**config.mk**
```make
export PLATFORM = asap7
export DESIGN_NAME = delay_line_prog_flat
export DESIGN_NICKNAME = d
export VERILOG_FILES = /design/src/rtl/delay_line_pkg.sv /design/src/rtl/delay_line_prog_if.sv /design/src/rtl/delay_line_ram.sv /design/src/rtl/delay_line_prog.sv /design/src/flat_wrapper.sv
export SDC_FILE = /design/constraint.sdc
export NUM_CORES = 1
export LEC_CHECK = 0
export BUFFER_PORTS_ARGS = -buffer_cell BUFx2_ASAP7_75t_R
export CAP_MARGIN = 20
export CORE_ASPECT_RATIO = 1.1
export CORE_MARGIN = 1.2
export CORE_UTILIZATION = 41
export CORNER = WC
export CTS_CLUSTER_DIAMETER = 15
export DETAILED_ROUTE_END_ITERATION = 12
export PLACE_DENSITY = 0.71
export SKIP_LAST_GASP = 1
export SYNTH_ARGS = -nofsm -noshare
export SYNTH_HDL_FRONTEND = slang
export SYNTH_HIERARCHICAL = 1
export SYNTH_MINIMUM_KEEP_SIZE = 0
export SYNTH_SLANG_ARGS = --single-unit
```
**constraint.sdc**
```tcl
# times in ps, capacitances in fF
create_clock -name clk -period 630 [get_ports clk]
set_clock_uncertainty 15 [all_clocks]
set_input_delay 126 -clock clk [delete_from_list [all_inputs] [get_ports clk]]
set_output_delay 126 -clock clk [all_outputs]
set_load 1 [all_outputs]
```
**src/rtl/delay_line_pkg.sv**
```systemverilog
// delay_line_pkg: shared width helpers and pointer arithmetic for the programmable delay line
package delay_line_pkg;

    localparam int DEFAULT_WIDTH     = 8;
    localparam int DEFAULT_MAX_DELAY = 16;

    function automatic int ptr_width(input int depth);
        return depth > 1 ? $clog2(depth) : 1;
    endfunction

    function automatic int delay_width(input int max_delay);
        return $clog2(max_delay + 1);
    endfunction

    function automatic int wrap_sub(input int a, input int b, input int m);
        return a < b ? a + m - b : a - b;
    endfunction

endpackage

```
**src/rtl/delay_line_prog_if.sv**
```systemverilog
// delay_line_prog_if: sample stream, delay programming and status signals of the delay line
interface delay_line_prog_if #(
    parameter int WIDTH     = 8,
    parameter int MAX_DELAY = 16
);
    import delay_line_pkg::*;
    localparam int DW = delay_width(MAX_DELAY);
    logic             en;
    logic [WIDTH-1:0] x;
    logic             delay_we;
    logic [DW-1:0]    delay;
    logic [WIDTH-1:0] y;
    logic             y_valid;
    logic             delay_err;
    logic [DW-1:0]    d_active;
    modport master (output en, x, delay_we, delay, input y, y_valid, delay_err, d_active);
    modport slave  (input en, x, delay_we, delay, output y, y_valid, delay_err, d_active);
endinterface

```
**src/rtl/delay_line_ram.sv**
```systemverilog
// delay_line_ram: DEPTH x WIDTH storage, synchronous write, asynchronous read, no reset
module delay_line_ram #(
    parameter int WIDTH = 8,
    parameter int DEPTH = 16,
    parameter int AW    = 4
) (
    input  logic             clk,
    input  logic             we,
    input  logic [AW-1:0]    waddr,
    input  logic [WIDTH-1:0] wdata,
    input  logic [AW-1:0]    raddr,
    output logic [WIDTH-1:0] rdata
);
    logic [WIDTH-1:0] mem [DEPTH];

    // write port; contents deliberately survive reset
    always_ff @(posedge clk)
        if (we) mem[waddr] <= wdata;

    assign rdata = mem[raddr];
endmodule

```
**src/rtl/delay_line_prog.sv**
```systemverilog
// delay_line_prog: runtime-programmable circular-buffer delay line with fill-based valid
// Optional: DELAY_LINE_PROG_ZERO_FILL_EN forces y to zero while y_valid is low (bypass excepted)
module delay_line_prog
    import delay_line_pkg::*;
#(
    parameter int WIDTH         = 8,
    parameter int MAX_DELAY     = 16,
    parameter int DEFAULT_DELAY = 4
) (
    input logic             clk,
    input logic             rst_n,
    delay_line_prog_if.slave bus
);
    localparam int PW = ptr_width(MAX_DELAY);
    localparam int DW = delay_width(MAX_DELAY);

    logic [PW-1:0]    wr_ptr;
    logic [PW-1:0]    rd_ptr;
    logic [DW-1:0]    fill;
    logic [DW-1:0]    d_active;
    logic             delay_err;
    logic [WIDTH-1:0] raw;
    logic             bypass;
    logic             valid;

    delay_line_ram #(.WIDTH(WIDTH), .DEPTH(MAX_DELAY), .AW(PW)) u_ram (
        .clk   (clk),
        .we    (bus.en),
        .waddr (wr_ptr),
        .wdata (bus.x),
        .raddr (rd_ptr),
        .rdata (raw)
    );

    // pointer advance, saturating fill, delay load with clamp; a load restarts validity only
    always_ff @(posedge clk or negedge rst_n) begin
        if (!rst_n) begin
            wr_ptr    <= '0;
            fill      <= '0;
            d_active  <= DW'(DEFAULT_DELAY);
            delay_err <= 1'b0;
        end else begin
            delay_err <= bus.delay_we && (bus.delay > DW'(MAX_DELAY));
            if (bus.en) wr_ptr <= (wr_ptr == PW'(MAX_DELAY - 1)) ? '0 : wr_ptr + PW'(1);
            if (bus.delay_we) begin
                d_active <= (bus.delay > DW'(MAX_DELAY)) ? DW'(MAX_DELAY) : bus.delay;
                fill     <= '0;
            end else if (bus.en && fill != DW'(MAX_DELAY)) begin
                fill <= fill + DW'(1);
            end
        end
    end

    // at D = MAX_DELAY the read lands on the slot about to be overwritten, which is the oldest sample
    always_comb begin
        rd_ptr = PW'(wrap_sub(int'(wr_ptr), int'(d_active), MAX_DELAY));
        bypass = d_active == '0;
        valid  = bypass || (fill >= d_active);
    end

    assign bus.y_valid   = valid;
    assign bus.delay_err = delay_err;
    assign bus.d_active  = d_active;
`ifdef DELAY_LINE_PROG_ZERO_FILL_EN
    assign bus.y = bypass ? bus.x : (valid ? raw : '0);
`else
    assign bus.y = bypass ? bus.x : raw;
`endif
endmodule

```
**src/flat_wrapper.sv**
```systemverilog
// flat-port wrapper written by rule: the top's interface ports become plain ports
module delay_line_prog_flat import delay_line_pkg::*;
#(
    parameter int WIDTH         = 8,
    parameter int MAX_DELAY     = 16,
    parameter int DEFAULT_DELAY = 4
)
  (clk, rst_n, bus_en, bus_x, bus_delay_we, bus_delay, bus_y, bus_y_valid, bus_delay_err, bus_d_active);
  delay_line_prog_if #(.WIDTH(WIDTH), .MAX_DELAY(MAX_DELAY)) bus_i ();
  input logic clk;
  input logic rst_n;
  input wire logic [$bits(bus_i.en)-1:0] bus_en;
  input wire logic [$bits(bus_i.x)-1:0] bus_x;
  input wire logic [$bits(bus_i.delay_we)-1:0] bus_delay_we;
  input wire logic [$bits(bus_i.delay)-1:0] bus_delay;
  output wire logic [$bits(bus_i.y)-1:0] bus_y;
  output wire logic [$bits(bus_i.y_valid)-1:0] bus_y_valid;
  output wire logic [$bits(bus_i.delay_err)-1:0] bus_delay_err;
  output wire logic [$bits(bus_i.d_active)-1:0] bus_d_active;
  assign bus_i.en = bus_en;
  assign bus_i.x = bus_x;
  assign bus_i.delay_we = bus_delay_we;
  assign bus_i.delay = bus_delay;
  assign bus_y = bus_i.y;
  assign bus_y_valid = bus_i.y_valid;
  assign bus_delay_err = bus_i.delay_err;
  assign bus_d_active = bus_i.d_active;
  delay_line_prog #(.WIDTH(WIDTH), .MAX_DELAY(MAX_DELAY), .DEFAULT_DELAY(DEFAULT_DELAY)) u_core (.clk(clk), .rst_n(rst_n), .bus(bus_i));
endmodule
```
* After elaboration in Yosys (flattened, before gate mapping) *
Memory sizes are Yosys's and may differ from the RTL's.
Cells that the tools add are included.

cells by class
  $add $sub $neg = 5
  magnitude comparators = 3
  equality and inequality tests = 2
  multiplexer cells = 8
  reductions and logical operators = 5

operator list
  kind                 count
  $mux 5               3
  $add 4x1->4 const B  2
  $mux 4               2
  $mux 8               1
  $sub 4x4->4          2
  $add 5x1->5 const B  1
  $ge 5x5->1           1
  $gt 5x5->1 const B   1
  $logic_not 5->1      1
  $lt 4x5->1           1
  $ne 5x5->1 const B   1
  $eq 4x4->1 const B   1
  $logic_and 1x1->1    2
  $mux 1               2
  $reduce_bool 2->1    1
  $logic_or 1x1->1     1

word-level totals
  bits in registers = 15
  RAM bits = 128
  bits of input ports = 17
  output and inout port bits = 15
  logic and storage cells = 28
  memories kept = 1

memory list
  name              words  bits a word  rd ports  clocked after memory_dff  write ports  line                  source
  u_core.u_ram.mem  16     8            1         0                         1            delay_line_ram.sv:14  logic [WIDTH-1:0] mem [DEPTH];

* Logic depth before layout (Yosys ltp) *
An unclocked memory read counts as a cell.

  depth in word-level cells = 5
  mapped depth = 12
  depth with buffers taken out = 11

* Hierarchy *
The synthesis kept the hierarchy.

modules (own cells, without submodules)
  module           times used  cells an instance  area each (um^2)  seq. area each (um^2)
  delay_line_ram   1           694                91.810            37.325
  delay_line_prog  1           107                14.799            5.686

* Worst setup path after synthesis *
No wires, ideal clock.

  path kind = reg-to-output
  start point = register u_core.d_active[0] (netlist: u_core/bus.d_active[0])
  end point = output port bus_y[6]
  data arrival time = 535.8 ps
  required time = 489.0 ps
  slack = -46.8 ps
  cell stages (with the launch flop) = 13
  path buffers = 2
  path through = DFFASRHQNx1 INVx2 NAND2x1 FAx1 INVx1 BUFx6f BUFx3 NAND2x1 OA211x2 OA33x2 AND2x4 NAND2x1 OAI21x1

on the way
  word-level cells in the longest chain between the ends = 4
  elaborated cells on any way between the ends = 7

RTL lines
  item                                       line                   source
  start, declared                            delay_line_prog.sv:20  logic [DW-1:0] d_active;
  start signal, assigned                     delay_line_prog.sv:40  d_active <= DW'(DEFAULT_DELAY);
  start signal, assigned                     delay_line_prog.sv:46  d_active <= (bus.delay > DW'(MAX_DELAY)) ? DW'(MAX_DELAY) : bus.delay;
  $sub 4x4->4 or $lt 4x5->1 (tied branches)  delay_line_pkg.sv:16   return a < b ? a + m - b : a - b;
  $mux 4 *                                   delay_line_pkg.sv:16
  via u_core.rd_ptr[1]                       delay_line_prog.sv:18  logic [PW-1:0] rd_ptr;
  $mem_v2 16x8 *                             -
  via u_core.raw[6]                          delay_line_prog.sv:22  logic [WIDTH-1:0] raw;
  $mux 8 *                                   delay_line_prog.sv:67  assign bus.y = bypass ? bus.x : raw;
  end, declared                              flat_wrapper.sv:16     output wire logic [$bits(bus_i.y)-1:0] bus_y;

Mark *: on every way through the listed nets, which the timed path passes. The rest lies on a longest branch.

* Final worst setup path *
  start point = register u_core.wr_ptr[1]
  end point = output port bus_y[6]

on the way
  word-level cells in the longest chain between the ends = 5
  elaborated cells on any way between the ends = 7

RTL lines
  item                    line                   source
  start, declared         delay_line_prog.sv:17  logic [PW-1:0] wr_ptr;
  start signal, assigned  delay_line_prog.sv:44  if (bus.en) wr_ptr <= (wr_ptr == PW'(MAX_DELAY - 1)) ? '0 : wr_ptr + PW'(1);
  $add 4x1->4             delay_line_pkg.sv:16
  $sub 4x4->4             delay_line_pkg.sv:16
  $mux 4 *                delay_line_pkg.sv:16
  via u_core.rd_ptr[3]    delay_line_prog.sv:18
  $mem_v2 16x8 *          -
  via u_core.raw[6]       delay_line_prog.sv:22
  $mux 8 *                delay_line_prog.sv:67

Marks and branches as above.

==> flow_summary.json <==
{
  "finalMaxSlewViolations": 0,
  "drc": 0,
  "syn_to_final_growth_pct": 8.34,
  "place_area_um2": 108,
  "setup-violations-final": 8,
  "worstReg2RegStart": "u_core/wr_ptr[0]",
  "clock-sinks": 143,
  "stdcell_count": 980,
  "cp.arrival_ps": 684,
  "max_stage_delay_ps": 87,
  "grt_overflow_total": 0,
  "start_util": 0.417,
  "synth_top_area_cell": "DFFHQNx1",
  "synth_top_area_share": 0.350,
  "cts_buffers": 17,
  "yosysSeqAreaShare": 0.403,
  "ys_ff_latch": 143,
  "grt_pass1_wl_um": 3280,
  "cp_top_family": "compound AO/OA/AOI/OAI gates",
  "dp.cells": 940,
  "synth_ff_type": "DFFHQNx1",
  "dp_slack_ps": -103,
  "clk_latency_ps": 125,
  "htree_levels": 4,
  "cp-start-kind": "flip-flop",
  "cts_tree": "built",
  "maxCapViolations": 0,
  "worst-r2r-cell-count": 7,
  "synth.distinct_cells": 39,
  "grt_max_degree": 24,
  "gp_congestion": 0.546,
  "m2_length_um": 896,
  "place_hpwl_um": 1380,
  "io_buffer_count": 31,
  "tightest_slew_ps": 252,
  "ios": 32,
  "die_w_um": 17.8,
  "grtUsageTotal": 0.0757,
  "critPathKind": "flip-flop to output pin",
  "core_um2": 256,
  "wl_m3_um": 982,
  "total_power_w": 0.00138,
  "power.leakage_nw": 1240,
  "wl_m4_um": 196,
  "clkSlewWorstSetupHoldPaths_ps": 25,
  "vias": 6985,
  "period_minus_slack_ps": 825,
  "ys_top_cells_by_area": "DFFHQNx1 35%, NAND2x1 14%, OA21x2 9.6%, OA211x2 7.0%, DFFASRHQNx1 5.3%",
  "drtPass1Iterations": 4,
  "path_cells": "INVx1 > BUFx2 > AO21x1 > OA222x2 > XNOR2x1 > OR2x2 > OA33x2 > AND2x4 > NAND2x2 > OAI21x1 > BUFx3",
  "worst_slack_ps": -195,
  "first_iter_violations": 137,
  "worstReg2RegEnd": "u_core/u_ram/mem[1][6]",
  "final_antenna_net_count": 0,
  "rows": 62,
  "power_density_nw_per_um2": 12000,
  "grt_pass1_vias": 6240,
  "min_from": "bus_delay_we",
  "crit_start": "u_core/wr_ptr[1]",
  "syn_area_per_cell_um2": 0.133,
  "ir_drop_mv": 4.38,
  "timing.hold.ws_ps": 12.3,
  "avgViaCountPerCell": 7.13,
  "fin_area_um2": 116,
  "cp_max_fo": 12,
  "relSlewSlack": 0.212,
  "crit_path_top_delay_cell": "DFFASRHQNx1",
  "yosys_warnings": 34,
  "r2r_slack_ps": 111,
  "fin_crit_sh": 1.31,
  "hp-class": "input pin to flip-flop",
  "wl_per_cell_um": 2.16,
  "root_buffer": "BUFx4",
  "min_to": "u_core/fill[3]",
  "netlist_area_um2": 107,
  "fp.dieH_um": 19.3,
  "antenna_cells": 0,
  "min_path_cells": 2,
  "crit_path_end_kind": "output pin",
  "hold_viol_final": 0,
  "async_flop_share": 0.105,
  "die_area_um2": 343,
  "finalWirelength_um": 2120,
  "violations": "negative setup slack",
  "crit_required_ps": 489,
  "synthCells": 801,
  "clockBufferDepth": 2,
  "clock.fmax_mhz": 1210,
  "rsz0062_at_grt": "yes",
  "fillers": 1225,
  "status": "complete, but fails checks",
  "crit_buf_inv": 3,
  "drive_gt1_frac": 0.394,
  "fin_nets": 861
}
## state kept, by name (all words and copies together) (netlist names)
name                  cells
u_core/bus.d_active       5
u_core/bus.delay_err      1
u_core/fill               5
u_core/u_ram/mem        128
u_core/wr_ptr             4
## layer usage
metal,global-route usage,share of wire,vias up
M7,0,0,-
M6,0,0,0
M5,0.0164,0.019,0
M4,0.0236,0.093,40
M3,0.142,0.46,409
M2,0.188,0.42,3801
M1,-,-,2735
## synthesized netlist by cell type, drive strengths merged (2+ instances only)
library cell	n
NAND2	168
DFFHQN	128
OA21	100
INV	90
BUF	66
OA211	64
AO21	47
NOR2	34
AND3	18
OA33	16
DFFASRHQN	15
AND2	14
XNOR2	8
OR4	7
OR5	6
OR3	4
AOI22	2
OR2	2
XOR2	2
## stage by stage
step                utilization  TNS, ps
floorplan                     -     -323
global placement          0.421     -790
detailed placement        0.421     -798
CTS                       0.451    -1536
global route              0.451    -1704
finish                    0.451    -1511
## kinds of logic after synthesis
kind of cell	count (synthesis)	synth area share
AOI/OAI and AO/OA	233	0.236
xor gates and xnor gates	10	0.0155
adders and majority gates	2	0.00315
buffers and inverters	156	0.120
DFF	143	0.403
other	1	0.000410
and+or+nand+nor	256	0.222
## power by group
part	internal [W]	leakage (nW)	switching (W)
combinational	0.000395	677	0.000292
clock	0.000144	122	0.0000874
sequential	0.000389	446	0.0000732
## cell type report
| cell class | count | area (um^2) | share of cell area |
|---|---|---|---|
| Multi-Input combinational cell | 501 | 51.0 | 0.441 |
| Sequential cell | 143 | 43.0 | 0.372 |
| Timing Repair Buffer | 74 | 6.60 | 0.0572 |
| Clock buffer | 26 | 5.37 | 0.0465 |
| Inverter | 90 | 4.14 | 0.0358 |
| Tap cell | 124 | 3.62 | 0.0313 |
| Clock inverter | 6 | 1.04 | 0.00896 |
| Tie cell | 15 | 0.656 | 0.00568 |
| Timing Repair inverter | 1 | 0.0875 | 0.000757 |
## how the worst max path moves through the flow
stage | endpoint | depth (start not counted)
floorplan | bus_y[0] | 11
global placement | bus_y[6] | 12
detailed placement | bus_y[6] | 12
CTS | bus_y[6] | 13
global route | bus_y[6] | 13
finish | bus_y[6] | 11
## cell usage in the layout (no fill, tap or decap), types with 4 or more instances in the layout
cell type | synthesis | routed
NAND2x1 | 167 | 164
DFFHQNx1 | 128 | 128
OA21x2 | 100 | 100
INVx1 | 83 | 82
OA211x2 | 64 | 64
BUFx2 | 21 | 55
AO21x1 | 39 | 39
NOR2x1 | 34 | 34
BUFx10 | 0 | 20
AND3x1 | 17 | 17
OA33x2 | 16 | 16
DFFASRHQNx1 | 15 | 15
TIEHIx1 | 1 | 15
AND2x4 | 9 | 9
BUFx3 | 6 | 8
AO21x2 | 8 | 8
OR4x1 | 7 | 7
OR5x1 | 6 | 6
BUFx6f | 31 | 6
INVx2 | 5 | 5
XNOR2x2 | 5 | 5
AND2x2 | 5 | 5
BUFx4 | 0 | 4
NAND2x2 | 1 | 4
OR3x1 | 4 | 4
## worst register-to-register path: stages (launching register included)
cell and delay (ps):
DFFASRHQNx1 97, BUFx2 51, INVx3 17, BUFx2 48
NAND2x1 34, OR4x1 143, NAND2x1 52, OA21x2 39
## what timing repair did
action,4_1_cts,5_1_grt
pin swaps,2,2
setup buffers,2,0
resized for setup,16,2
hold endpoints to repair,14,0
cloned,5,0
setup endpoints to repair,8,8
hold buffers,1,0
No activity file was read; power rests on OpenSTA's default activity.
